==> config.mk <==
export PLATFORM = asap7
export DESIGN_NAME = receiver_array_manager
export DESIGN_NICKNAME = d
export VERILOG_FILES = /design/src/rtl/receiver_array_pkg.sv /design/src/rtl/frame_fifo.sv /design/src/rtl/receiver_array_manager.sv
export SDC_FILE = /design/constraint.sdc
export NUM_CORES = 1
export LEC_CHECK = 0
export BUFFER_PORTS_ARGS = -buffer_cell BUFx2_ASAP7_75t_R
export CAP_MARGIN = 5
export CORE_ASPECT_RATIO = 1.4
export CORE_MARGIN = 1
export CORE_UTILIZATION = 30
export CORNER = BC
export CTS_BUF_LIST = BUFx4_ASAP7_75t_R
export DETAILED_ROUTE_END_ITERATION = 8
export PLACE_DENSITY = 0.54
export SLEW_MARGIN = 5
export SYNTH_ARGS = -nofsm -noshare
export SYNTH_HDL_FRONTEND = slang
export SYNTH_SLANG_ARGS = --single-unit
==> constraint.sdc <==
# times in ps, capacitances in fF
create_clock -name clk_96MHz -period 266 [get_ports clk_96MHz]
set_input_delay 26.6 -clock clk_96MHz [delete_from_list [all_inputs] [get_ports clk_96MHz]]
set_output_delay 26.6 -clock clk_96MHz [all_outputs]
set_load 2 [all_outputs]
==> src/rtl/receiver_array_pkg.sv <==
// Shared widths, frame field offsets and helpers for the receiver array manager.
// Latency: n/a (declarations only).
// Backpressure: n/a.
//
// Frame layout, MSB to LSB: {ts, mask, id[N-1] .. id[0], polynomial}.
// The offset helpers take the instance widths as arguments, so one package
// serves every parametrisation of the manager and of the transport layer.
package receiver_array_pkg;

   localparam int DEF_ID_W   = 17;
   localparam int DEF_POLY_W = 17;
   localparam int DEF_TS_W   = 24;
   localparam int MAX_RECV   = 8;

   // Polynomial always occupies the bottom of the frame.
   localparam int POLY_LSB   = 0;

   function automatic int frame_w(input int nb_recv, input int id_w,
                                  input int poly_w, input int ts_w);
      return ts_w + nb_recv + nb_recv * id_w + poly_w;
   endfunction

   function automatic int id_lsb(input int i, input int id_w, input int poly_w);
      return poly_w + i * id_w;
   endfunction

   function automatic int mask_lsb(input int nb_recv, input int id_w, input int poly_w);
      return poly_w + nb_recv * id_w;
   endfunction

   function automatic int ts_lsb(input int nb_recv, input int id_w, input int poly_w);
      return mask_lsb(nb_recv, id_w, poly_w) + nb_recv;
   endfunction

   // Number of set bits in a hit mask; narrower masks are zero-extended by the caller.
   function automatic logic [3:0] popcount(input logic [MAX_RECV-1:0] v);
      logic [3:0] n;
      n = '0;
      for (int i = 0; i < MAX_RECV; i++) begin
         n = n + {3'b000, v[i]};
      end
      return n;
   endfunction

endpackage

==> src/rtl/frame_fifo.sv <==
// Generic synchronous show-ahead FIFO (head visible on data_out, no read latency).
// Latency: push in cycle t -> visible on data_out in t+1 when empty.
// Backpressure: push while full is ignored unless a pop happens in the same cycle.
//
// Ports:
//   clk_96MHz, rst_n  clock, asynchronous active-low reset
//   clear             synchronous flush (pointers and level to zero), beats push/pop
//   push, data_in     write request and data
//   pop               read request; ignored while empty
//   data_out          head entry; holds the last-read entry while empty
//   level, full, empty occupancy status
module frame_fifo #(
   parameter int WIDTH = 8,
   parameter int DEPTH = 4
) (
   input  logic                       clk_96MHz,
   input  logic                       rst_n,
   input  logic                       clear,
   input  logic                       push,
   input  logic [WIDTH-1:0]           data_in,
   input  logic                       pop,
   output logic [WIDTH-1:0]           data_out,
   output logic [$clog2(DEPTH+1)-1:0] level,
   output logic                       full,
   output logic                       empty
);

   localparam int AW = (DEPTH > 1) ? $clog2(DEPTH) : 1;
   localparam int LW = $clog2(DEPTH + 1);
   localparam logic [LW-1:0] FULL_LVL = LW'(DEPTH);
   localparam logic [LW-1:0] LVL_ONE  = LW'(1);
   localparam logic [AW-1:0] PTR_ONE  = AW'(1);

   logic [WIDTH-1:0] mem [DEPTH];
   logic [AW-1:0]    wr_ptr;
   logic [AW-1:0]    rd_ptr;
   logic [LW-1:0]    cnt;
   logic [WIDTH-1:0] last_q;
   logic             do_push;
   logic             do_pop;

   assign full     = (cnt == FULL_LVL);
   assign empty    = (cnt == '0);
   assign level    = cnt;
   assign do_pop   = pop & ~empty & ~clear;
   // A full FIFO still accepts a push when the head leaves in the same cycle.
   assign do_push  = push & (~full | do_pop) & ~clear;
   // last_q keeps data_out quiet (zero after reset) while nothing is queued.
   assign data_out = empty ? last_q : mem[rd_ptr];

   always_ff @(posedge clk_96MHz) begin
      if (do_push) begin
         mem[wr_ptr] <= data_in;
      end
   end

   always_ff @(posedge clk_96MHz or negedge rst_n) begin
      if (!rst_n) begin
         wr_ptr <= '0;
         rd_ptr <= '0;
         cnt    <= '0;
         last_q <= '0;
      end else if (clear) begin
         wr_ptr <= '0;
         rd_ptr <= '0;
         cnt    <= '0;
      end else begin
         if (do_push) begin
            wr_ptr <= wr_ptr + PTR_ONE;
         end
         if (do_pop) begin
            rd_ptr <= rd_ptr + PTR_ONE;
            last_q <= mem[rd_ptr];
         end
         case ({do_push, do_pop})
            2'b10:   cnt <= cnt + LVL_ONE;
            2'b01:   cnt <= cnt - LVL_ONE;
            default: cnt <= cnt;
         endcase
      end
   end

endmodule

==> src/rtl/receiver_array_manager.sv <==
// Stamps per-receiver pulse-id sets with sys_ts and hit mask, filters on hit count, queues frames.
// Latency: id_valid in cycle t -> frame_valid/frame_data in t+2 (empty FIFO).
// Backpressure: frames queue in FIFO_DEPTH entries; a push into a full FIFO without a pop is dropped and counted.
//
// Ports:
//   clk_96MHz, rst_n            clock, asynchronous active-low reset
//   sys_ts                      free-running timestamp, sampled in the id_valid cycle
//   clear                       synchronous flush of capture stage, FIFO and counters
//   id_valid, id_mask,
//   pulse_ids, polynomial       one-cycle result set from the pulse identifier
//   frame_valid, frame_ready,
//   frame_data                  valid/ready frame output (FIFO head)
//   fifo_level                  occupied FIFO entries
//   overflow_cnt, reject_cnt    saturating drop counters (FIFO full / too few hits)
//   state_led                   toggles on every frame written into the FIFO
module receiver_array_manager
   import receiver_array_pkg::*;
#(
   parameter int NB_RECV    = 3,
   parameter int ID_W       = DEF_ID_W,
   parameter int POLY_W     = DEF_POLY_W,
   parameter int TS_W       = DEF_TS_W,
   parameter int FIFO_DEPTH = 4,
   parameter int MIN_HITS   = 1
) (
   input  logic                                           clk_96MHz,
   input  logic                                           rst_n,
   input  logic [TS_W-1:0]                                sys_ts,
   input  logic                                           clear,
   input  logic                                           id_valid,
   input  logic [NB_RECV-1:0]                             id_mask,
   input  logic [NB_RECV*ID_W-1:0]                        pulse_ids,
   input  logic [POLY_W-1:0]                              polynomial,
   output logic                                           frame_valid,
   input  logic                                           frame_ready,
   output logic [frame_w(NB_RECV, ID_W, POLY_W, TS_W)-1:0] frame_data,
   output logic [$clog2(FIFO_DEPTH+1)-1:0]                fifo_level,
   output logic [7:0]                                     overflow_cnt,
   output logic [7:0]                                     reject_cnt,
   output logic                                           state_led
);

   localparam int FRAME_W  = frame_w(NB_RECV, ID_W, POLY_W, TS_W);
   localparam int MASK_LSB = mask_lsb(NB_RECV, ID_W, POLY_W);
   localparam logic [3:0] MIN_HITS_L = 4'(MIN_HITS);

   // ---------------- Stage 1: capture ----------------
   logic [NB_RECV*ID_W-1:0] masked_ids;
   logic                    cap_valid;
   logic [FRAME_W-1:0]      cap_frame;

   // Receivers that did not report contribute an all-zero id field.
   always_comb begin
      masked_ids = '0;
      for (int i = 0; i < NB_RECV; i++) begin
         if (id_mask[i]) begin
            masked_ids[i*ID_W +: ID_W] = pulse_ids[i*ID_W +: ID_W];
         end
      end
   end

   always_ff @(posedge clk_96MHz or negedge rst_n) begin
      if (!rst_n) begin
         cap_valid <= 1'b0;
         cap_frame <= '0;
      end else if (clear) begin
         cap_valid <= 1'b0;
      end else begin
         cap_valid <= id_valid;
         if (id_valid) begin
            cap_frame <= {sys_ts, id_mask, masked_ids, polynomial};
         end
      end
   end

   // ---------------- Stage 2: qualify / push ----------------
   logic [MAX_RECV-1:0] mask_ext;
   logic [3:0]          hits;
   logic                hit_ok;
   logic                push_req;
   logic                reject;
   logic                pop_eff;
   logic                drop;
   logic                written;
   logic                fifo_full;
   logic                fifo_empty;

   always_comb begin
      mask_ext = '0;
      mask_ext[NB_RECV-1:0] = cap_frame[MASK_LSB +: NB_RECV];
   end

   assign hits        = popcount(mask_ext);
   assign hit_ok      = (hits >= MIN_HITS_L);
   // clear wins over a pending frame: it is neither queued nor counted.
   assign push_req    = cap_valid & hit_ok & ~clear;
   assign reject      = cap_valid & ~hit_ok & ~clear;
   assign frame_valid = ~fifo_empty;
   assign pop_eff     = frame_valid & frame_ready;
   assign drop        = push_req & fifo_full & ~pop_eff;
   assign written     = push_req & ~drop;

   frame_fifo #(
      .WIDTH (FRAME_W),
      .DEPTH (FIFO_DEPTH)
   ) u_fifo (
      .clk_96MHz (clk_96MHz),
      .rst_n     (rst_n),
      .clear     (clear),
      .push      (push_req),
      .data_in   (cap_frame),
      .pop       (frame_ready),
      .data_out  (frame_data),
      .level     (fifo_level),
      .full      (fifo_full),
      .empty     (fifo_empty)
   );

   // Counters saturate at 255; state_led survives clear so the LED does not glitch.
   always_ff @(posedge clk_96MHz or negedge rst_n) begin
      if (!rst_n) begin
         overflow_cnt <= '0;
         reject_cnt   <= '0;
         state_led    <= 1'b0;
      end else if (clear) begin
         overflow_cnt <= '0;
         reject_cnt   <= '0;
      end else begin
         if (drop && (overflow_cnt != 8'hFF)) begin
            overflow_cnt <= overflow_cnt + 8'd1;
         end
         if (reject && (reject_cnt != 8'hFF)) begin
            reject_cnt <= reject_cnt + 8'd1;
         end
         if (written) begin
            state_led <= ~state_led;
         end
      end
   end

endmodule

==> out/metrics.cfg, run 1 <==
[sta]
worst_slew_margin_rel_pct=53.5
hold_viol_final=0
setup_ws_ps=-48.6
min_period_ps=315
finalSetupViolations=95
tightest_slew_ps=149
rsz0062_at_grt=yes
fmax_ghz=3.18
min_period_over_period_pct=118
slew_viol_final=0
skew_ps=9.23

[worst_setup_path]
cp.required_ps=239
r2r-start=u_fifo.level[1]$_DFFE_PN0P_
r2r_cells=8
cp_max_fo=7
arrival_ps=288
worstSetupEndpointType=output pin
crit_type=reg -> out
ff2ff_setup_slack_ps=15
start_kind=flip-flop
crit-reg2reg-capture=u_fifo.mem[2][78]$_DFFE_PP_
critPathLaunch=u_fifo.rd_ptr[0]$_DFFE_PN0P_

[synthesis]
ys_seq_area_share_pct=47.0
syn_area_um2=409
avgSynthCellArea_um2=0.134
yosysWarningCount=1
yosysTopAreaCell=DFFHQNx1
yosys-top-cells-area=DFFHQNx1 27%, DFFASRHQNx1 20%, AO21x1 8.4%, AOI21x1 8.0%, OA21x2 7.4%
syn_inst=3052
synth_seq_cells=595
yosysUniqueCellTypes=28
synth_top_cell_area_share_pct=27.1

[finish]
antenna_cells=0
nets=4075
final_cells=4463
post-route-util_pct=37.5
area_growth_syn_to_layout_pct=24.1
post-route-cell-area_um2=508
drive_gt1_share_pct=37.1

[die]
coreArea_um2=1350
dieArea_um2=1520
boundaryPins=216
die_h_um=45.7
start_util_pct=30.2
dieWidth_um=33.2
fp-row-count=161

[place]
hpwl_um=6890
gp_congestion=0.539
placed_cell_area_um2=442
io_buffers=215
dp_cells=3755

[status]
outcome=finished with violations
violations=negative setup slack

[grt]
track_usage_pct=8.65
grt_pass1_wl_um=16500
grt_pass1_vias=28500
grt_max_degree=96
grt_overflow=0

[clock_network]
clkTransAtPathRegs_ps=15
clk_latency_ps=89
cts_tree=built
cts_buffers=101
cts_root_buf=BUFx4
clockBufferDepth=3
cts.sinks=595
cts.htree.levels=3

[route]
drtIter0Drc=561
drt-m2-wl_um=4440
post_drt_wl_per_cell_um=2.51
m4_wirelength_um=770
avgViaCountPerCell=7.04
top_layer=M5
wl_m3_um=5750
drc=0
firstDrtPassIters=4
num_vias=31400
wl_um=11200
ant_nets=0

[power]
leakagePower_nw=316
powerDensity_nw_per_um2=23500
ir_drop_mv=6.86

[flow_run]
drv_cap=0

[worst_hold_path]
hold_path.class=in -> async

how the worst max path moves through the flow:
stage                                       end  slack [ps]  cells past startpoint
floorplan           u_fifo.mem[0][52]$_DFFE_PP_          42                      7
CTS                              frame_data[27]         -57                      9
global route                     frame_data[44]         -68                      8
detailed placement  u_fifo.mem[0][47]$_DFFE_PP_          33                      7
global placement    u_fifo.mem[3][47]$_DFFE_PP_          35                      7
finish                           frame_data[49]         -49                      8
Yosys cell counts:
cell         count
AND2x2           6
AND3x1         343
AND4x1           4
AND5x1           1
AO21x1         392
AO221x1          3
AO22x1           1
AO31x2           1
AOI211x1         1
AOI21x1        281
BUFx2          234
BUFx3           34
BUFx4f           1
DFFASRHQNx1    215
DFFHQNx1       380
INVx1          269
NAND2x1        294
NAND3x1          1
NOR2x1         149
OA211x2         98
OA21x2         296
OAI21x1         11
OR2x2            5
OR3x1           10
OR4x1           13
OR5x1            3
TIEHIx1          1
XNOR2x2          5
critical path, cell delays in order (launching register included):
cell and delay, ps:
DFFASRHQNx1 43, BUFx6f 21, BUFx12f 17, BUFx12f 20, NAND2x1 6, OA211x2 25
AO21x2 21, OA21x2 19, BUFx6f 13
area by class of cell:
class / count / area [um^2]
Clock buffer: 166 / 16.9
Tie cell: 215 / 9.40
Sequential cell: 595 / 192
Clock inverter: 22 / 1.46
Timing Repair inverter: 1 / 0.0437
Tap cell: 403 / 11.8
Inverter: 269 / 11.9
Timing Repair Buffer: 874 / 77.8
Multi-Input combinational cell: 1918 / 186
Fill cell: 6691 / 847
flip-flops by register name, summed over array words and instances, names as in the netlist:
signal,count
u_fifo.mem,380
cap_frame,95
u_fifo.last_q,95
overflow_cnt,8
reject_cnt,8
u_fifo.level,3
u_fifo.rd_ptr,2
u_fifo.wr_ptr,2
cap_valid,1
state_led,1
per-layer routing:
metal / up-vias / global-route usage, %
M7: - / 0
M6: 0 / 0
M5: 0 / 1.84
M4: 247 / 1.56
M3: 1449 / 18.6
M2: 17800 / 19.9
M1: 11900 / -
cell usage in the layout (no fill, tap or decap), drive strengths merged, types with 13 or more instances in the layout:
cell type  instances
BUF             1040
AO21             392
DFFHQN           380
AND3             343
OA21             296
NAND2            294
INV              292
AOI21            281
DFFASRHQN        215
TIEHI            215
NOR2             149
OA211             98
OR4               13
stage by stage:
step	hold slack (ps)	setup slack, ps	power [W]	TNS (ps)
detailed placement	35.7	33.2	0.00883	0
CTS	0.0145	-57.5	0.0120	-5048
finish	8.12	-48.6	0.0119	-4080
global placement	34.5	35.5	0.00881	0
global route	0.145	-68.4	0.0123	-5832
floorplan	9.70	41.7	0.00804	0
cell families after synthesis:
| kind of cell | Yosys count | share of synthesized area, % |
|---|---|---|
| buf+inv | 538 | 7.80 |
| compound gates | 1084 | 27.1 |
| other cells | 1 | 0.0107 |
| simple gates | 829 | 17.8 |
| flops | 595 | 47.0 |
| xor+xnor | 5 | 0.196 |
power by group:
| part | internal [W] | switching, W |
|---|---|---|
| logic | 0.00218 | 0.00165 |
| registers | 0.00459 | 0.000709 |
| clock network | 0.00150 | 0.00132 |
| total | 0.00826 | 0.00367 |
timing repair:
action | in CTS | in global routing
gates cloned | 24 | 2
endpoints found under the setup margin | 96 | 95
gates resized for setup | 164 | 49
hold endpoints to repair | 332 | 1
hold buffers | 473 | 1
pin swaps | 9 | 9
setup buffers | 17 | 3
No activity file was read; power rests on OpenSTA's default activity.
==> inputs of run 2 (changes only) <==
Settings changed: PLACE_DENSITY 0.54 to 0.55.
Clock period 266 ps to 270 ps, I/O delays scaled along.
==> run 2 against run 1 <==
Against the previous run: the flow finishes with violations (max-slew violations, negative setup slack); utilization rose by 0.54 points; sequential power fell by 2%; hold slack improved by 2.6 ps; die area did not move; combinational power rose by 2%; critical endpoint is now frame_data[47]; largest power group unchanged.
==> out/metrics.cfg, run 2 (same netlist as run 1, synthesis figures left out) <==
[status]
outcome=finished with violations
violations=max-slew violations, negative setup slack

[clock_network]
cts.sinks=595  ; unchanged
cts_tree=built
cts_buffers=101  ; unchanged
clk_latency_ps=90  ; about the same
cts_root_buf=BUFx4
clockBufferDepth=3  ; unchanged
clkTransAtPathRegs_ps=15  ; about the same
cts.htree.levels=3  ; unchanged

[finish]
layout_common_cells=608 x BUFx2, 380 x DFFHQNx1, 378 x AO21x1
drive_gt1_share_pct=37.5  ; +0.38 points
largest_reg_flops=380  ; unchanged
nets=4104  ; +0.71%
top_regs=u_fifo.mem x380, cap_frame x95, u_fifo.last_q x95
area_growth_syn_to_layout_pct=25.9
final_common_cell=BUFx2
fill_cells=6654  ; -0.55%
regMostFlops=u_fifo.mem
antenna_cells=0  ; unchanged

[worst_setup_path]
cp_common_cell=BUFx3
critical_path.cell_chain=BUFx3 -> BUFx12f -> AO21x1 -> OA21x2 -> BUFx3
crit_type=reg -> out
slowest_stage=AO21x1
r2r_cells=5  ; -3
slowest_delay_ps=73  ; +30 ps
arrival_ps=437  ; +149 ps
worstSetupEndpointType=output pin
cp.required_ps=243  ; +4 ps
start_kind=flip-flop
cp_max_fo=95  ; +88

[grt]
grt_pass1_wl_um=16300  ; -1.6%
grt_max_degree=96  ; unchanged
track_usage_pct=8.49  ; -0.17 points
grt_pass1_vias=28100  ; -1.6%
grt_overflow=0  ; unchanged

[sta]
min_period_ps=464
setup_ws_ps=-194  ; -146 ps
tightest_slew_ps=512  ; +363 ps
whs_ps=10.7  ; +2.60 ps
rsz0062_at_grt=yes
worst_slew_margin_rel_pct=-60.0  ; -110 points
slew_viol_final=56  ; +56
finalSetupTns_ps=-15055  ; -10974 ps
min_period_over_period_pct=172
skew_ps=6.93  ; -2.30 ps
fmax_ghz=2.15
hold_viol_final=0  ; unchanged
finalSetupViolations=168  ; +77%

[worst_hold_path]
hold_path.class=in -> reg
hold_path_depth=7

[die]
fp-row-count=161  ; unchanged
coreArea_um2=1350  ; unchanged
start_util_pct=30.2  ; unchanged
boundaryPins=216  ; unchanged
die_h_um=45.7  ; unchanged
dieArea_um2=1520  ; unchanged
dieWidth_um=33.2  ; unchanged

[route]
ant_nets=0  ; unchanged
m4_wirelength_um=764  ; -0.78%
firstDrtPassIters=4  ; unchanged
drc=0  ; unchanged
num_vias=31600  ; +0.63%
wl_m3_um=6000  ; +4.4%
avgViaCountPerCell=7.04  ; about the same
post_drt_wl_per_cell_um=2.60  ; +3.6%
drt-m2-wl_um=4660  ; +5.0%
drtIter0Drc=587  ; +4.6%
wl_um=11700  ; +4.2%

[place]
io_buffers=215  ; unchanged
gp_congestion=0.540  ; +0.28%
hpwl_um=6900  ; +0.25%

[flow_run]
drv_cap=0  ; unchanged

[power]
leakagePower_nw=330  ; +4.7%
ir_drop_mv=5.82  ; -15%
p_total_w=0.0118  ; -1.0%
powerDensity_nw_per_um2=22900  ; -2.4%

-- run 2: worst paths after layout --
kind                                               from                             to  slack [ps]
min                                           sys_ts[5]      cap_frame[76]$_DFFE_PN0P_          11
max reg2reg                u_fifo.rd_ptr[1]$_DFFE_PN0P_  u_fifo.last_q[38]$_DFFE_PN0P_         -80
max in group asynchronous                         rst_n      reject_cnt[1]$_DFFE_PN0P_         120
max                        u_fifo.rd_ptr[1]$_DFFE_PN0P_                 frame_data[47]        -194
min in group asynchronous                         rst_n      cap_frame[49]$_DFFE_PN0P_          20
min reg2reg                 u_fifo.mem[0][88]$_DFFE_PP_    u_fifo.mem[0][88]$_DFFE_PP_          36
-- run 2: what timing repair did --
item	CTS	global route
setup buffers	7	42
gates resized for setup	96	206
hold buffers	468	7
cloned	9	46
endpoints found under the hold margin	317	7
endpoints found under the setup margin	96	96
pin swaps	16	38
-- run 2: power by group --
group / internal, W / switching [W]
sequential: 0.00452 / 0.000704
clock: 0.00139 / 0.00129
combinational: 0.00225 / 0.00165
-- run 2: area by class of cell --
type | instances | area (um^2) | share of cell area, %
clock buffer | 156 | 15.9 | 3.09
tie | 215 | 9.40 | 1.83
timing repair buffer | 904 | 85.5 | 16.6
clock inverter | 31 | 1.74 | 0.337
sequential | 595 | 192 | 37.3
tap | 403 | 11.8 | 2.28
inverter | 269 | 11.9 | 2.30
multi-input combinational | 1918 | 186 | 36.2
-- run 2: routing by layer --
metal	up-vias	track usage [%]
M1	12000	-
M2	18000	19.6
M3	1378	18.0
M4	236	1.86
M5	2	1.73
M6	0	0
M7	-	0
-- run 2: worst max-delay path, delay by kind of cell (launching register included) --
family                 cells  cell delay (ps)
AOI/OAI and AO/OA          2               93
DFF                        1               46
buffers and inverters      3               49
-- run 2: through the flow --
step | utilization [%] | instance area (um^2) | worst slack, ps | std cells
6_report | 38.0 | 515 | -194 | 4491
5_1_grt | 38.0 | 515 | -199 | 4491
4_1_cts | 36.7 | 497 | -58.3 | 4400
3_5_place_dp | 32.5 | 440 | 37.1 | 3729
3_3_place_gp | 32.5 | 440 | 35.7 | 3729
2_1_floorplan | - | 418 | 45.7 | 3266
==> inputs of run 3 (changes only) <==
Settings changed: CELL_PAD_IN_SITES_DETAIL_PLACEMENT set to 0, CELL_PAD_IN_SITES_GLOBAL_PLACEMENT set to 1, CORE_MARGIN 1 to unset, CORE_UTILIZATION 30 to 45, PLACE_DENSITY 0.55 to 0.85.
==> run 3 against run 2 <==
Against the previous run: the flow finishes with violations (negative setup slack); sequential power about the same; utilization is 17 points higher; non-clock buffer count down 121; power down 2.7%; sequential cell count unchanged; wire length down 15%; largest cell class unchanged; largest power group unchanged.
==> out/metrics.cfg, run 3 (same netlist as run 1, synthesis figures left out) <==
[worst_setup_path]
cp_max_fo=95  ; unchanged
critical_path.cell_chain=BUFx3 -> BUFx12f -> AO21x2 -> OA21x2 -> BUFx3
cp_common_cell=BUFx3
r2r_cells=8  ; +3
slowest_stage=AO21x2
cpLargestDelayFamily=compound AO/OA/AOI/OAI gates
cp.required_ps=243  ; about the same
worstPathBufferInverterCount=3  ; unchanged
worst-path-stages=5  ; unchanged
start_kind=flip-flop
slowest_delay_ps=47  ; -25 ps
worstSetupEndpointType=output pin
arrival_ps=311  ; -126 ps
crit_type=reg -> out

[power]
leakagePower_nw=303  ; -8.3%
ir_drop_mv=5.73  ; -1.6%
seqPwrFrac_pct=45.4  ; +1.2 points
power.clock.fraction_pct=22.9  ; +0.2 points
p_int_w=0.00796  ; -2.4%
switching_power_w=0.00354  ; -3.2%
sw_frac_of_total_pct=30.7  ; -0.16 points
powerDensity_nw_per_um2=23200  ; +1.3%
power_frac_comb_pct=31.7  ; -1.4 points

[route]
firstDrtPassIters=4  ; unchanged
drc=0  ; unchanged
drtIter0Drc=660  ; +12%
avgViaCountPerCell=7.21  ; +2.4%
ant_nets=0  ; unchanged
num_vias=31000  ; -2.1%
wl_um=9970  ; -15%
post_drt_wl_per_cell_um=2.32  ; -11%

[finish]
nets=3979  ; -3.0%
area_growth_syn_to_layout_pct=21.0
antenna_cells=0  ; unchanged
largest_reg_flops=380  ; unchanged
top_regs=u_fifo.mem x380, cap_frame x95, u_fifo.last_q x95
final_common_cell=BUFx2
multi_input_area_um2=186  ; about the same
drive_gt1_share_pct=35.4  ; -2.0 points
fill_cells=4613  ; -31%
regArea_um2=192  ; unchanged
layout_common_cells=598 x BUFx2, 385 x AO21x1, 380 x DFFHQNx1
regMostFlops=u_fifo.mem

[grt]
grt_max_degree=96  ; unchanged
grt_overflow=0  ; unchanged
track_usage_pct=11.4  ; +2.9 points
grt_pass1_wl_um=15300  ; -6.1%
grt_pass1_vias=28500  ; +1.5%

[sta]
finalSetupViolations=95  ; -43%
rsz0062_at_grt=yes
hold_viol_final=0  ; unchanged
tightest_slew_ps=196  ; -316 ps
whs_ps=10.6  ; -0.142 ps
finalSetupTns_ps=-4173  ; +10882 ps
fmax_ghz=2.96  ; +37%
worst_slew_margin_rel_pct=38.7  ; +99 points
min_period_ps=338  ; -126 ps
min_period_over_period_pct=125  ; -47 points
slew_viol_final=0  ; -100%
setup_ws_ps=-68.0  ; +126 ps
skew_ps=7.80  ; +0.865 ps

[clock_network]
clockBufferDepth=3  ; unchanged
cts.htree.levels=3  ; unchanged
clkTransAtPathRegs_ps=14  ; about the same
cts.sinks=595  ; unchanged
cts_root_buf=BUFx4
cts_tree=built
cts_buffers=97  ; -4.0%
clk_latency_ps=86  ; -4 ps

[die]
start_util_pct=45.5  ; +15 points
dieWidth_um=27.5  ; -17%
die_h_um=37.7  ; -18%
fp-row-count=131  ; -19%
dieArea_um2=1040  ; -32%
boundaryPins=216  ; unchanged
coreArea_um2=900  ; -34%

[worst_hold_path]
hold_path_depth=4  ; -3
hold_path.class=in -> reg

[place]
io_buffers=215  ; unchanged
gp_congestion=0.557  ; +3.0%
hpwl_um=5940  ; -14%

[status]
violations=negative setup slack
outcome=finished with violations

[flow_run]
drv_cap=0  ; unchanged

[run 3: power by group through the flow]
stage	sequential [W]	clock [W]	combinational, W
final	0.00522	0.00264	0.00364
after global routing	0.00527	0.00277	0.00381
after CTS	0.00522	0.00265	0.00357
after detailed placement	0.00531	0	0.00330
after global placement	0.00530	0	0.00328
after floorplan	0.00524	0	0.00268
[run 3: worst reg2reg max path, delay by kind of cell (launching register included)]
family / cells / stage delay (ps)
buf+inv: 4 / 110
simple gates: 2 / 49
flops: 1 / 46
compound gates: 2 / 45
[run 3: what timing repair did]
| action | 4_1_cts | 5_1_grt |
|---|---|---|
| setup buffers | 12 | 6 |
| hold buffers | 432 | 0 |
| resized for setup | 62 | 68 |
| gates cloned | 9 | 4 |
| pin swaps | 32 | 25 |
| endpoints found under the setup margin | 96 | 96 |
| hold endpoints to repair | 215 | 0 |
[run 3: metrics by stage]
step	total power [W]	std cells	instance area, um^2	util [%]	setup WS, ps
3_5_place_dp	0.00861	3645	437	48.5	28.3
3_3_place_gp	0.00858	3645	437	48.5	30.5
2_1_floorplan	0.00792	3266	418	-	45.7
5_1_grt	0.0118	4292	495	55.0	-76.6
6_report	0.0115	4292	495	55.0	-68.0
4_1_cts	0.0114	4282	491	54.5	-50.9
[run 3: worst paths after layout]
check | startpoint | end | slack [ps]
worst max register to register | u_fifo.level[2]$_DFFE_PN0P_ | u_fifo.mem[0][9]$_DFFE_PP_ | 15
worst min-delay path | id_mask[2] | cap_frame[70]$_DFFE_PN0P_ | 11
worst min register to register | u_fifo.mem[0][84]$_DFFE_PP_ | u_fifo.mem[0][84]$_DFFE_PP_ | 36
worst max-delay path | u_fifo.rd_ptr[1]$_DFFE_PN0P_ | frame_data[56] | -68
max in group asynchronous | rst_n | cap_frame[60]$_DFFE_PN0P_ | 178
min in group asynchronous | rst_n | u_fifo.level[2]$_DFFE_PN0P_ | 17
[run 3: layout make-up]
cell class                      count  area share, %
Timing Repair Buffer              783           13.7
Clock inverter                     29          0.333
Sequential cell                   595           38.9
Clock buffer                      155           3.20
Tie cell                          215           1.90
Multi-Input combinational cell   1918           37.6
Tap cell                          328           1.93
Inverter                          269           2.39
[run 3: layer usage]
metal  routed length, um  share of wire (%)  vias up  GRT usage (%)
M2                  3550                 36    17200           25.5
M4                   939                9.4      247           2.38
M1                     -                  -    11700              -
M3                  5230                 52     1772           24.9
M5                   251                2.5        2           2.46
M7                     0                  0        -              0
M6                     1              0.010        0              0
